[config.mk]
export PLATFORM = ihp-sg13g2
export DESIGN_NAME = row_encoder
export DESIGN_NICKNAME = d
export VERILOG_FILES = /design/src/rtl/row_codec_pkg.sv /design/src/rtl/offset_packer.sv /design/src/rtl/row_encoder.sv
export SDC_FILE = /design/constraint.sdc
export NUM_CORES = 1
export LEC_CHECK = 0
export ABC_CLOCK_PERIOD_IN_PS = 2830
export CAP_MARGIN = 20
export CORE_MARGIN = 20
export CORE_UTILIZATION = 57
export CTS_BUF_LIST = sg13g2_buf_4
export CTS_CLUSTER_SIZE = 8
export DETAILED_ROUTE_END_ITERATION = 7
export DONT_BUFFER_PORTS = 1
export GPL_TIMING_DRIVEN = 1
export PLACE_DENSITY = 0.77
export SKIP_LAST_GASP = 1
export SLEW_MARGIN = 20
export SYNTH_ARGS = -nofsm -noshare
export SYNTH_HDL_FRONTEND = slang
export SYNTH_SLANG_ARGS = --single-unit
[constraint.sdc]
create_clock -name clk -period 2.83 [get_ports clk]
set_input_delay 0.1415 -clock clk [delete_from_list [all_inputs] [get_ports clk]]
set_output_delay 0.1415 -clock clk [all_outputs]
set_load 0.02 [all_outputs]
[src/rtl/row_codec_pkg.sv]
// Shared definitions for the row-offset encoder and decoder blocks.
package row_codec_pkg;

  typedef enum logic [1:0] {
    IDLE  = 2'd0,
    RUN   = 2'd1,
    FLUSH = 2'd2,
    DRAIN = 2'd3
  } enc_state_t;

endpackage

[src/rtl/offset_packer.sv]
// Packs one offset word per cycle into OUT_PAR lanes and owns the r_beg output register.
module offset_packer #(
  parameter int unsigned OUT_PAR  = 4,
  parameter int unsigned ID_WIDTH = 16
) (
  input  logic                         clk,
  input  logic                         rst,
  input  logic                         push,
  input  logic                         push_last,
  input  logic [ID_WIDTH-1:0]          push_word,
  output logic                         can_accept,
  output logic                         r_beg_valid,
  input  logic                         r_beg_ready,
  output logic [OUT_PAR*ID_WIDTH-1:0]  r_beg_data,
  output logic [OUT_PAR-1:0]           r_beg_mask,
  output logic                         r_beg_last
);

  localparam int unsigned CNT_W = $clog2(OUT_PAR + 1);

  logic [OUT_PAR*ID_WIDTH-1:0] acc_data;
  logic [CNT_W-1:0]            acc_cnt;
  logic [OUT_PAR*ID_WIDTH-1:0] acc_next;
  logic [OUT_PAR-1:0]          fill_mask;
  logic                        acc_full;

  // Any push may complete a beat, so it is only taken when the output register is free.
  assign can_accept = !r_beg_valid || r_beg_ready;

  // Accumulator contents and lane mask as they would look after the current push.
  always_comb begin
    acc_next  = acc_data;
    fill_mask = '0;
    for (int i = 0; i < OUT_PAR; i++) begin
      if (acc_cnt == CNT_W'(i)) acc_next[i*ID_WIDTH +: ID_WIDTH] = push_word;
      fill_mask[i] = (CNT_W'(i) <= acc_cnt);
    end
    acc_full = (acc_cnt == CNT_W'(OUT_PAR - 1));
  end

  // Accumulator and output register; a drained output may be refilled in the same cycle.
  always_ff @(posedge clk) begin
    if (rst) begin
      acc_data    <= '0;
      acc_cnt     <= '0;
      r_beg_valid <= 1'b0;
      r_beg_data  <= '0;
      r_beg_mask  <= '0;
      r_beg_last  <= 1'b0;
    end else begin
      if (r_beg_valid && r_beg_ready) begin
        r_beg_valid <= 1'b0;
        r_beg_mask  <= '0;
        r_beg_last  <= 1'b0;
      end
      if (push && can_accept) begin
        if (acc_full || push_last) begin
          r_beg_valid <= 1'b1;
          r_beg_data  <= acc_next;
          r_beg_mask  <= fill_mask;
          r_beg_last  <= push_last;
          acc_cnt     <= '0;
        end else begin
          acc_data <= acc_next;
          acc_cnt  <= acc_cnt + CNT_W'(1);
        end
      end
    end
  end

endmodule

[src/rtl/row_encoder.sv]
// Converts a sorted stream of row ids into CSR row-begin offsets.
module row_encoder
  import row_codec_pkg::*;
#(
  parameter int unsigned OFFSET   = 0,
  parameter int unsigned IN_PAR   = 2,
  parameter int unsigned OUT_PAR  = 4,
  parameter int unsigned ID_WIDTH = 16
) (
  input  logic                         clk,
  input  logic                         rst,
  input  logic                         row_ids_valid,
  output logic                         row_ids_ready,
  input  logic [IN_PAR*ID_WIDTH-1:0]   row_ids_data,
  input  logic [IN_PAR-1:0]            row_ids_mask,
  input  logic                         row_ids_last,
  input  logic [ID_WIDTH-1:0]          num_rows,
  output logic                         r_beg_valid,
  input  logic                         r_beg_ready,
  output logic [OUT_PAR*ID_WIDTH-1:0]  r_beg_data,
  output logic [OUT_PAR-1:0]           r_beg_mask,
  output logic                         r_beg_last,
  output logic                         busy,
  output logic                         err
);

  localparam int unsigned LANE_W = $clog2(IN_PAR + 1);
  localparam int unsigned ROW_W  = ID_WIDTH + 1;

  enc_state_t                state, state_n;
  logic [IN_PAR*ID_WIDTH-1:0] in_data, in_data_n;
  logic [IN_PAR-1:0]          in_mask, in_mask_n;
  logic                       in_last, in_last_n;
  logic [LANE_W-1:0]          lane, lane_n;
  logic [ROW_W-1:0]           cur_row, cur_row_n;
  logic [ID_WIDTH-1:0]        count, count_n;
  logic [ID_WIDTH-1:0]        last_id, last_id_n;
  logic [ID_WIDTH-1:0]        num_rows_r, num_rows_r_n;
  logic                       err_q, err_n;
  logic                       busy_q, busy_n;

  logic                       ready_c;
  logic                       push, push_last;
  logic                       can_accept;
  logic                       lane_valid;
  logic [ID_WIDTH-1:0]        lane_word;
  logic [ID_WIDTH-1:0]        x;
  logic [ROW_W-1:0]           x_ext, nr_ext;

  // Select the current lane; an index of IN_PAR reads as masked off.
  always_comb begin
    lane_valid = 1'b0;
    lane_word  = '0;
    for (int i = 0; i < IN_PAR; i++) begin
      if (lane == LANE_W'(i)) begin
        lane_valid = in_mask[i];
        lane_word  = in_data[i*ID_WIDTH +: ID_WIDTH];
      end
    end
  end

  assign x      = lane_word - ID_WIDTH'(OFFSET);
  assign x_ext  = {1'b0, x};
  assign nr_ext = {1'b0, num_rows_r};

  // Next-state logic: one lane action per cycle, stalled whenever an emit cannot be taken.
  always_comb begin
    state_n      = state;
    in_data_n    = in_data;
    in_mask_n    = in_mask;
    in_last_n    = in_last;
    lane_n       = lane;
    cur_row_n    = cur_row;
    count_n      = count;
    last_id_n    = last_id;
    num_rows_r_n = num_rows_r;
    err_n        = err_q;
    ready_c      = 1'b0;
    push         = 1'b0;
    push_last    = 1'b0;

    case (state)
      IDLE: begin
        ready_c = 1'b1;
        if (row_ids_valid) begin
          in_data_n    = row_ids_data;
          in_mask_n    = row_ids_mask;
          in_last_n    = row_ids_last;
          lane_n       = '0;
          num_rows_r_n = num_rows;
          last_id_n    = '0;
          cur_row_n    = '0;
          count_n      = '0;
          err_n        = 1'b0;
          state_n      = RUN;
        end
      end

      RUN: begin
        if (!lane_valid) begin
          if (in_last) begin
            state_n = FLUSH;
          end else begin
            ready_c = 1'b1;
            if (row_ids_valid) begin
              in_data_n = row_ids_data;
              in_mask_n = row_ids_mask;
              in_last_n = row_ids_last;
              lane_n    = '0;
            end
          end
        end else if (x >= num_rows_r) begin
          err_n  = 1'b1;
          lane_n = lane + LANE_W'(1);
        end else if (cur_row <= x_ext) begin
          if (can_accept) begin
            push      = 1'b1;
            cur_row_n = cur_row + ROW_W'(1);
            if (x < last_id) err_n = 1'b1;
          end
        end else begin
          if (x < last_id) err_n = 1'b1;
          count_n   = count + ID_WIDTH'(1);
          last_id_n = x;
          lane_n    = lane + LANE_W'(1);
        end
      end

      FLUSH: begin
        if (cur_row <= nr_ext) begin
          if (can_accept) begin
            push      = 1'b1;
            push_last = (cur_row == nr_ext);
            cur_row_n = cur_row + ROW_W'(1);
            if (cur_row == nr_ext) state_n = DRAIN;
          end
        end else begin
          state_n = DRAIN;
        end
      end

      DRAIN: begin
        if (r_beg_valid && r_beg_ready && r_beg_last) begin
          state_n   = IDLE;
          cur_row_n = '0;
          count_n   = '0;
          last_id_n = '0;
        end
      end

      default: state_n = IDLE;
    endcase

    busy_n = (state_n != IDLE);
  end

  // State and datapath registers.
  always_ff @(posedge clk) begin
    if (rst) begin
      state      <= IDLE;
      in_data    <= '0;
      in_mask    <= '0;
      in_last    <= 1'b0;
      lane       <= '0;
      cur_row    <= '0;
      count      <= '0;
      last_id    <= '0;
      num_rows_r <= '0;
      err_q      <= 1'b0;
      busy_q     <= 1'b0;
    end else begin
      state      <= state_n;
      in_data    <= in_data_n;
      in_mask    <= in_mask_n;
      in_last    <= in_last_n;
      lane       <= lane_n;
      cur_row    <= cur_row_n;
      count      <= count_n;
      last_id    <= last_id_n;
      num_rows_r <= num_rows_r_n;
      err_q      <= err_n;
      busy_q     <= busy_n;
    end
  end

  assign row_ids_ready = ready_c && !rst;
  assign busy          = busy_q;
  assign err           = err_q;

  offset_packer #(
    .OUT_PAR  (OUT_PAR),
    .ID_WIDTH (ID_WIDTH)
  ) u_packer (
    .clk         (clk),
    .rst         (rst),
    .push        (push),
    .push_last   (push_last),
    .push_word   (count),
    .can_accept  (can_accept),
    .r_beg_valid (r_beg_valid),
    .r_beg_ready (r_beg_ready),
    .r_beg_data  (r_beg_data),
    .r_beg_mask  (r_beg_mask),
    .r_beg_last  (r_beg_last)
  );

endmodule

== Word-level counts from Yosys, hierarchy flattened ==
Cells that the tools add are included.

* Register bits after elaboration: 243
* Bits in latches: 0
* Bits in writable memories: 0
* Memory bits (read-only): 0
* Output and inout bits: 73
* Memories: 0

* $add $sub $neg: 4
* $mul: 0
* Div/mod/pow operators: 0
* Order comparisons: 7
* Eq/ne operators: 20
* Shifts and indexed selects: 0
* Muxes and demuxes: 82
* Bitwise logic cells: 1
* Reduce and logical (&&, ||, !) cells: 23

{| class="wikitable"
|+ Operators by type and width
! operator !! number
|-
| 2-to-1 mux 16 bit || 14
|-
| 2-to-1 mux 17 bit || 7
|-
| 2-to-1 mux 32 bit || 3
|-
| one-hot mux 16 bit (3 select lines) || 2
|-
| one-hot mux 17 bit (4 select lines) || 1
|-
| one-hot mux 32 bit (2 select lines) || 1
|-
| less-or-equal comparator 17 x 16 -> 1 bit || 2
|-
| 2-to-1 mux 2 bit || 15
|-
| 2-to-1 mux 1 bit || 28
|-
| inequality test 2 bit, second input constant || 9
|-
| adder 17 x 1 -> 17 bit, second input constant || 1
|-
| equality test 17 x 16 -> 1 bit || 1
|-
| adder 16 x 1 -> 16 bit, second input constant || 1
|-
| greater-or-equal comparator 16 bit || 1
|-
| less-than comparator 16 bit || 1
|-
| 2-to-1 mux 4 bit || 3
|-
| AND reduction 6 bit || 2
|-
| AND reduction 3 bit || 3
|-
| one-hot mux 1 bit (2 select lines) || 4
|-
| one-hot mux 2 bit (2 select lines) || 2
|-
| one-hot mux 2 bit (4 select lines) || 1
|-
| equality test 3 x 2 -> 1 bit, second input constant || 2
|-
| less-or-equal comparator 2 x 3 -> 1 bit, first input constant || 2
|-
| AND reduction 2 bit || 3
|-
| 19 further kinds || 28
|}

== Longest topological paths before layout ==
Gate-level depths: netlist (run 1).

* Depth in word-level cells: 10
* Mapped depth: 17
* Depth with buffers taken out: 9

== By module ==
A second synthesis (run 1) with hierarchy kept.

* Cells, all modules: 1638
* Area, all modules: 25288.5 µm²

{| class="wikitable"
|+ By module, submodules not included
! module !! instances !! cells each !! area each (µm²) !! seq. area each (µm²)
|-
| row_encoder || 1 || 971 || 13340.7 || 5192.8
|-
| offset_packer || 1 || 667 || 11947.8 || 6711.5
|}

== Worst setup path after synthesis (run 1) ==
No wires, ideal clock.

* Path kind: register to register
* Start: reg lane[0]
* End: reg u_packer.acc_data[41]
* Library setup time: 0.122 ns
* Arrival time: 1.913 ns
* Data required time: 2.708 ns
* Path slack: 0.795 ns
* Cell stages (with the launch flop): 15
* Buffers on the path: 5
* Period minus slack after synthesis: 2.035 ns
* Cell sequence: dfrbpq_1 -> buf_16 -> mux2_2 -> buf_8 -> and3_1 -> nor4_2 -> nand4_1 -> or4_1 -> a21o_2 -> and2_1 -> buf_8 -> o21ai_1 -> buf_8 -> buf_16 -> mux2_1

* Word-level cells in the longest chain between the ends: 10
* Elaborated cells on any way between the ends: 14
* Those cells by class: 2 x order compare; 1 x eq/ne; 8 x mux; 3 x reduce/logical

{| class="wikitable"
|+ Ends and longest elaborated chain
! element !! line !! source
|-
| start, declared || row_encoder.sv:34 || <nowiki>logic [LANE_W-1:0] lane, lane_n;</nowiki>
|-
| start signal, assigned || row_encoder.sv:176 || <nowiki>lane <= lane_n;</nowiki>
|-
| logical NOT 2 bit || row_encoder.sv:55 || <nowiki>if (lane == LANE_W'(i)) begin</nowiki>
|-
| 2-to-1 mux 16 bit (2 in a row) || row_encoder.sv:55 ||
|-
| less-or-equal comparator 17 x 16 -> 1 bit || row_encoder.sv:115 || <nowiki>end else if (cur_row <= x_ext) begin</nowiki>
|-
| 2-to-1 mux 1 bit || row_encoder.sv:115 ||
|-
| 2-to-1 mux 1 bit || row_encoder.sv:112 || <nowiki>end else if (x >= num_rows_r) begin</nowiki>
|-
| 2-to-1 mux 1 bit (*) || row_encoder.sv:100 || <nowiki>if (!lane_valid) begin</nowiki>
|-
| one-hot mux 1 bit (2 select lines) (*) || row_encoder.sv:82 || <nowiki>case (state)</nowiki>
|-
| logical AND 1 bit (*) || offset_packer.sv:56 || <nowiki>if (push && can_accept) begin</nowiki>
|-
| AND reduction 2 bit (no line) (*) || n/a ||
|-
| end signal, assigned || offset_packer.sv:64 || <nowiki>acc_data <= acc_next;</nowiki>
|-
| end, declared || offset_packer.sv:21 || <nowiki>logic [OUT_PAR*ID_WIDTH-1:0] acc_data;</nowiki>
|}

Mark *: on every way between the ends. The rest lies on a longest branch, timed or not.
A chain may end at the register's enable or synchronous reset.

== Final worst setup path (run 1) ==
* Start: reg lane[0]
* End: reg u_packer.acc_data[29]

Same word-level chain as after synthesis.

==> run_results.csv, run 1 <==
group,metric,value,unit
min_path,hp-class,"in2reg",
floorplanning,core-area,47000,um2
global_route,grt_pass1_vias,12400,
worst_setup_path,cp-end-kind,"flop",
route,drc,0,
worst_setup_path,setup.worst_path.class,"reg2reg",
route,metal2_length,26300,um
route,drtIter0Drc,854,
worst_setup_path,reg2regPathDepth,14,
cells_and_area,num_antenna_cells,0,
global_route,grt_max_degree,344,
floorplanning,rows,57,
placement,hpwlAfterDp,41200,um
floorplanning,ioPinCount,128,
outcome,violations,"negative hold slack",
outcome,status,"complete, but fails checks",
placement,placed_cells,1911,
route,dr.pass1.iters,5,
floorplanning,die_h,259,um
floorplanning,taps,0,
route,drt-vias-per-instance,6.13,
run,max-cap-violations,0,
worst_setup_path,arrival,2.98,ns
cells_and_area,final_util,62.7,%
sta,tightest_slew,0.643,ns
route,route.metal4.wl,2450,um
pwr,ir_drop,3.88,mV
cells_and_area,nets,2077,
worst_setup_path,rr_endpoint,"u_packer.acc_data[29]$_SDFFE_PP0P_",
global_route,antenna_found_initial,0,
sta,drv_fanout,0,
floorplanning,die_area,66900,um2
clocking,worstSkewPairLatency,0.42,ns
clocking,htree_levels,3,
sta,skew,0.0408,ns
cells_and_area,mostFrequentLayoutCells,"dfrbpq_1, tiehi, nand2_1, nor2b_1, a21oi_1",
global_route,grt.total_usage,10.9,%
pwr,power_density,238,nW/um2
yosys,synth_cell_types,38,
sta,rsz0062_at_grt,"true",
cells_and_area,fillers,2431,
worst_setup_path,cp_max_fo,8,
worst_setup_path,r2r_setup_slack,0.13,ns
cells_and_area,syn_to_final_growth,8.18,%
cells_and_area,layoutNonFillerInstCount,2050,
sta,fin_crit,2.70,ns
yosys,syn_inst,1759,
yosys,ys_ff_latch,243,
sta,setup_viol,0,
yosys,synth-seq-area-share,43.7,%
placement,place_congestion,0.531,
global_route,gr-total-overflow,0,
clocking,cts_tree,"done",
global_route,grt_pass1_wl,85400,um
yosys,syn_avg_cell_area,15.5,um2
clocking,clk_pin_slew,0.05,ns
clocking,cts_root_buf,"buf_4",
min_path,min_path_cells,2,
worst_setup_path,cp-start-kind,"flop",
sta,period_share,95.3,%
route,top_layer,"Metal4",
route,postRouteAntennaNets,0,
clocking,cts_sinks,243,
route,wl_metal3,27200,um
sta,slew_violations,0,
floorplanning,dieWidth,259,um
clocking,cts_made_buffers,54,
worst_setup_path,worstReg2RegStart,"lane[0]$_SDFFE_PP0P_",
worst_setup_path,required,3.11,ns
sta,slew_headroom,74.3,%
sta,setup-tns-final,0,ns
placement,io_buffer_count,0,
placement,place_area,27500,um2
sta,hold_slack,-0.0610,ns
yosys,yosysWarningCount,1,
min_path,hold_end,"u_packer.r_beg_data[0]$_SDFFE_PP0P_",
min_path,min_from,"rst",
route,wirelength,56000,um
yosys,synth_area,27200,um2
sta,fmaxAchievable,371,MHz
route,wl_per_cell,27.3,um
pwr,cellLeakagePower,1220,nW
cells_and_area,layout-drive-gt1-share,5.02,%
route,num_vias,12600,
clocking,cts_buffer_depth,3,
floorplanning,start_util,58.0,%
sta,finalHoldViolations,32,
cells_and_area,fin_area,29500,um2
## cell type report
cell class / instances / area [um2] / share of cell area [%]
multi-input cells: 1245 / 12600 / 42.7
clock buffers: 57 / 827 / 2.81
tie cells: 243 / 1760 / 5.99
flip-flops and latches: 243 / 11900 / 40.4
inverters: 52 / 285 / 0.967
repair buffers: 183 / 1910 / 6.47
clock inverters: 27 / 180 / 0.610
## how the worst max path moves through the flow
stage / start / endpoint / slack (ns) / depth (start not counted)
4_1_cts: lane[0]$_SDFFE_PP0P_ / u_packer.r_beg_data[40]$_SDFFE_PP0P_ / 0.14 / 12
6_report: lane[0]$_SDFFE_PP0P_ / u_packer.acc_data[29]$_SDFFE_PP0P_ / 0.13 / 14
5_1_grt: lane[1]$_SDFFE_PP0P_ / count[12]$_SDFFE_PP0P_ / -0.01 / 14
3_3_place_gp: lane[1]$_SDFFE_PP0P_ / u_packer.r_beg_data[46]$_SDFFE_PP0P_ / 0.25 / 13
2_1_floorplan: lane[0]$_SDFFE_PP0P_ / u_packer.acc_data[41]$_SDFFE_PP0P_ / 0.79 / 14
3_5_place_dp: lane[0]$_SDFFE_PP0P_ / u_packer.r_beg_data[46]$_SDFFE_PP0P_ / 0.15 / 12
## cell families (layout without fill, tap and decap cells)
family	after synthesis	count (layout)	synth area share (%)
flops	243	243	43.7
buf+inv	270	319	10.0
mux	116	116	7.74
compound gates	307	307	11.6
other cells	1	243	0.0267
simple gates	810	810	26.2
xor+xnor	12	12	0.640
## critical path: stages, from the launching register on
cell and delay, ns:
dfrbpq_1 0.21, buf_1 0.21, buf_1 0.22, mux2_1 0.26
a21oi_1 0.15, nor3_1 0.07, o21ai_1 0.10, a221oi_1 0.09
o21ai_1 0.20, nand2_1 0.20, buf_1 0.15, a22oi_1 0.08
buf_1 0.21, buf_2 0.21, mux2_1 0.19
## per-stage QoR
step	setup WS [ns]	power [mW]
floorplan	0.795	5.27
global placement	0.247	5.30
detailed placement	0.150	5.31
CTS	0.138	6.98
global route	-0.0109	7.20
finish	0.133	7.00
## what timing repair did
| item | 4_1_cts | 5_1_grt |
|---|---|---|
| resized for setup | 0 | 1 |
| setup buffers | 0 | 2 |
| setup endpoints to repair | 0 | 33 |
| hold buffers | 53 | 0 |
| endpoints found under the hold margin | 52 | 0 |
## synthesized netlist by cell type, drive strengths merged
cell type  count  share of area (%)
or4            2               0.11
xor2           2               0.11
a21oi        142                4.8
nor3          34                1.1
nor4          29                1.4
nand2        238                6.4
or2           10               0.33
nand3         79                2.6
dfrbpq       243                 44
or3            5               0.23
a221oi        42                2.2
mux2         116                7.7
inv           52                1.0
and3           6               0.28
buf          218                9.0
a21o          29                1.4
o21ai         80                2.7
nor2b        140                4.7
nand3b        28                1.3
nand4         33                1.3
nand2b        77                2.6
xnor2         10               0.53
nor2          94                2.5
tiehi          1              0.027
a22oi         14               0.56
and2          26               0.87
and4           9               0.48
## power breakdown
| part | switching [mW] | internal, mW | total (mW) |
|---|---|---|---|
| Clock | 0.902 | 0.780 | 1.68 |
| Combinational | 0.364 | 0.216 | 0.580 |
| Sequential | 0.0368 | 4.70 | 4.73 |
| Total | 1.30 | 5.69 | 7.00 |
## per-layer routing
layer	up-vias	global-route usage (%)
Metal1	6432	-
Metal2	5713	25.2
Metal3	423	18.7
Metal4	0	0.340
Metal5	-	0
## sequential cells by signal, summed over array words and instances (netlist names)
| signal | flops |
|---|---|
| in_data | 32 |
| last_id | 16 |
| count | 16 |
| in_last | 1 |
| u_packer.r_beg_last | 1 |
| num_rows_r | 16 |
| u_packer.acc_cnt | 3 |
| u_packer.r_beg_mask | 4 |
| in_mask | 2 |
| cur_row | 17 |
| u_packer.r_beg_data | 64 |
| state | 2 |
| lane | 2 |
| err | 1 |
| u_packer.acc_data | 64 |
| busy | 1 |
| u_packer.r_beg_valid | 1 |
(Power assumes the default switching activity.)
==> inputs of run 2 (changes only) <==
--- a/config.mk
+++ b/config.mk
@@ -5,7 +5,7 @@
 export SDC_FILE = /design/constraint.sdc
 export NUM_CORES = 1
 export LEC_CHECK = 0
-export ABC_CLOCK_PERIOD_IN_PS = 2830
+export ABC_CLOCK_PERIOD_IN_PS = 2950
 export CAP_MARGIN = 20
 export CORE_MARGIN = 20
 export CORE_UTILIZATION = 57
==> constraint.sdc (replaced) <==
create_clock -name clk -period 2.95 [get_ports clk]
set_input_delay 0.1475 -clock clk [delete_from_list [all_inputs] [get_ports clk]]
set_output_delay 0.1475 -clock clk [all_outputs]
set_load 0.02 [all_outputs]
==> run 2 against run 1 <==
Effect of this change: clock power down 5%; sequential share of layout area up 0.095 points; clock skew down 0.0092 ns; total power down 4.5%; the run still ends with negative hold slack unresolved; sequential power down 4%; non-clock buffer count down 3; worst setup slack worse by 0.0045 ns; utilization down 0.15 points; worst hold slack worse by 0.029 ns; critical endpoint is now u_packer.r_beg_data[3]$_SDFFE_PP0P_; critical path type unchanged; wire length up 0.36%; flip-flop and latch count unchanged; maximum frequency down 4.4%.
==> run_results.csv, run 2 (synthesis results as in run 1) <==
group,metric,value,unit
worst_setup_path,cp-start-kind,"flop",
floorplanning,core-area,47000,um2
clocking,cts_made_buffers,52,
pwr,finalPower,6.68,mW
pwr,cellLeakagePower,1220,nW
worst_setup_path,slowest_delay,0.30,ns
pwr,combPwrFrac,8.3,%
global_route,gr-total-overflow,0,
pwr,p_clk_share,23.8,%
clocking,cts_root_buf,"buf_4",
route,wl_per_cell,27.4,um
min_path,hold_end,"u_packer.r_beg_valid$_SDFF_PP0_",
floorplanning,rows,57,
placement,hpwlAfterDp,40700,um
route,num_vias,12600,
sta,setup-tns-final,0,ns
global_route,antenna_found_initial,0,
floorplanning,die_area,66900,um2
route,drtIter0Drc,897,
sta,finalHoldViolations,7,
worst_setup_path,crit_family,"simple AND/OR/NAND/NOR gates",
pwr,ir_drop,4.06,mV
worst_setup_path,arrival,3.08,ns
worst_setup_path,required,3.21,ns
clocking,cts_resized,0,
clocking,cts_tree,"done",
placement,place_area,27500,um2
placement,placed_cells,1906,
global_route,grt.total_usage,10.9,%
worst_setup_path,startpoint,"lane[0]$_SDFFE_PP0P_",
worst_setup_path,reg2regPathDepth,12,
sta,fmaxAchievable,354,MHz
cells_and_area,layoutNonFillerInstCount,2048,
worst_setup_path,path_cells,"buf_2, mux2_1, and3_1, nor4_2, nand4_1, a21o_1, o21ai_1, nand2_1, a21oi_2, buf_8, buf_2, mux2_1",
global_route,grt_pass1_wl,86000,um
worst_setup_path,worst-path-buf-inv,3,
placement,io_buffer_count,0,
route,route.metal4.wl,2550,um
outcome,status,"complete, but fails checks",
cells_and_area,layout-drive-gt1-share,4.74,%
pwr,internal_power,5.45,mW
run,max-cap-violations,0,
cells_and_area,reg.largest.list,"u_packer.acc_data: 64 flops, u_packer.r_beg_data: 64 flops, in_data: 32 flops",
floorplanning,ioPinCount,128,
global_route,grt_max_degree,344,
route,wl_metal3,27500,um
clocking,worstSkewPairLatency,0.40,ns
sta,skew,0.0315,ns
placement,place_congestion,0.531,
sta,slew_violations,0,
sta,tightest_slew,0.565,ns
route,metal2_length,26100,um
clocking,htree_levels,3,
cells_and_area,num_antenna_cells,0,
cells_and_area,fin_area,29400,um2
worst_setup_path,cp-end-kind,"flop",
global_route,grt_pass1_vias,12500,
clocking,clk_pin_slew,0.05,ns
sta,period_share,95.6,%
sta,rsz0062_at_grt,"false",
floorplanning,start_util,58.0,%
outcome,violations,"negative hold slack",
min_path,hp-class,"in2reg",
worst_setup_path,setup.worst_path.class,"reg2reg",
route,drc,0,
clocking,cts_buffer_depth,3,
floorplanning,die_h,259,um
floorplanning,taps,0,
cells_and_area,syn_to_final_growth,7.93,%
pwr,seqPwrFrac,68.0,%
sta,slew_headroom,77.5,%
pwr,switchingPower,1.23,mW
min_path,min_from,"rst",
cells_and_area,final_util,62.6,%
worst_setup_path,cp_max_fo,8,
route,wirelength,56200,um
sta,hold_slack,-0.0903,ns
worst_setup_path,crit_slowest_cell,"dfrbpq_1",
route,drt-vias-per-instance,6.17,
pwr,power_density,227,nW/um2
sta,fin_crit,2.82,ns
sta,setup_ws,0.128,ns
route,postRouteAntennaNets,0,
cells_and_area,nets,2072,
min_path,min_path_cells,1,
route,dr.pass1.iters,5,
floorplanning,dieWidth,259,um
worst_setup_path,r2r_setup_slack,0.13,ns
worst_setup_path,worstReg2RegStart,"lane[0]$_SDFFE_PP0P_",
sta,setup_viol,0,
pwr,swShare,18.4,%
worst_setup_path,rr_endpoint,"u_packer.r_beg_data[3]$_SDFFE_PP0P_",
clocking,cts_sinks,243,
cells_and_area,mostFrequentLayoutCells,"dfrbpq_1, tiehi, nand2_1, nor2b_1, a21oi_1",
placement,dp_worst_setup_slack,0.164,ns
sta,drv_fanout,0,
==> run 2: final cells by class <==
class                           count  area, um2
Clock buffer                       57        827
Clock inverter                     28        167
Fill cell                        2437      17600
Inverter                           52        285
Multi-Input combinational cell   1245      12600
Sequential cell                   243      11900
Tie cell                          243       1760
Timing Repair Buffer              180       1850
==> run 2: how the worst max path moves through the flow <==
stage	end	slack, ns	depth (start not counted)
after detailed placement	u_packer.acc_data[21]$_SDFFE_PP0P_	0.16	11
after global placement	u_packer.acc_data[16]$_SDFFE_PP0P_	0.24	11
after global routing	u_packer.r_beg_data[13]$_SDFFE_PP0P_	0.02	12
after CTS	u_packer.acc_data[21]$_SDFFE_PP0P_	0.14	11
final	u_packer.r_beg_data[3]$_SDFFE_PP0P_	0.13	12
after floorplan	u_packer.acc_data[41]$_SDFFE_PP0P_	0.91	14
==> run 2: metal layers <==
| layer | GRT usage [%] | vias to the layer above | share of wire, % |
|---|---|---|---|
| Metal5 | 0 | - | 0.025 |
| Metal4 | 0.451 | 6 | 4.5 |
| Metal3 | 18.9 | 425 | 49 |
| Metal2 | 25.0 | 5784 | 47 |
| Metal1 | - | 6419 | - |
==> run 2: power by group through the flow <==
stage / Clock [mW] / Combinational (mW) / Sequential (mW)
6_report: 1.59 / 0.554 / 4.54
5_1_grt: 1.74 / 0.609 / 4.54
4_1_cts: 1.59 / 0.533 / 4.54
3_5_place_dp: 0 / 0.489 / 4.60
3_3_place_gp: 0 / 0.479 / 4.60
2_1_floorplan: 0 / 0.477 / 4.58
==> run 2: repair_timing <==
action                     in CTS  in global routing
setup buffers                   0                  5
hold buffers                   52                  0
setup endpoints to repair       0                 11
hold endpoints to repair       51                  0
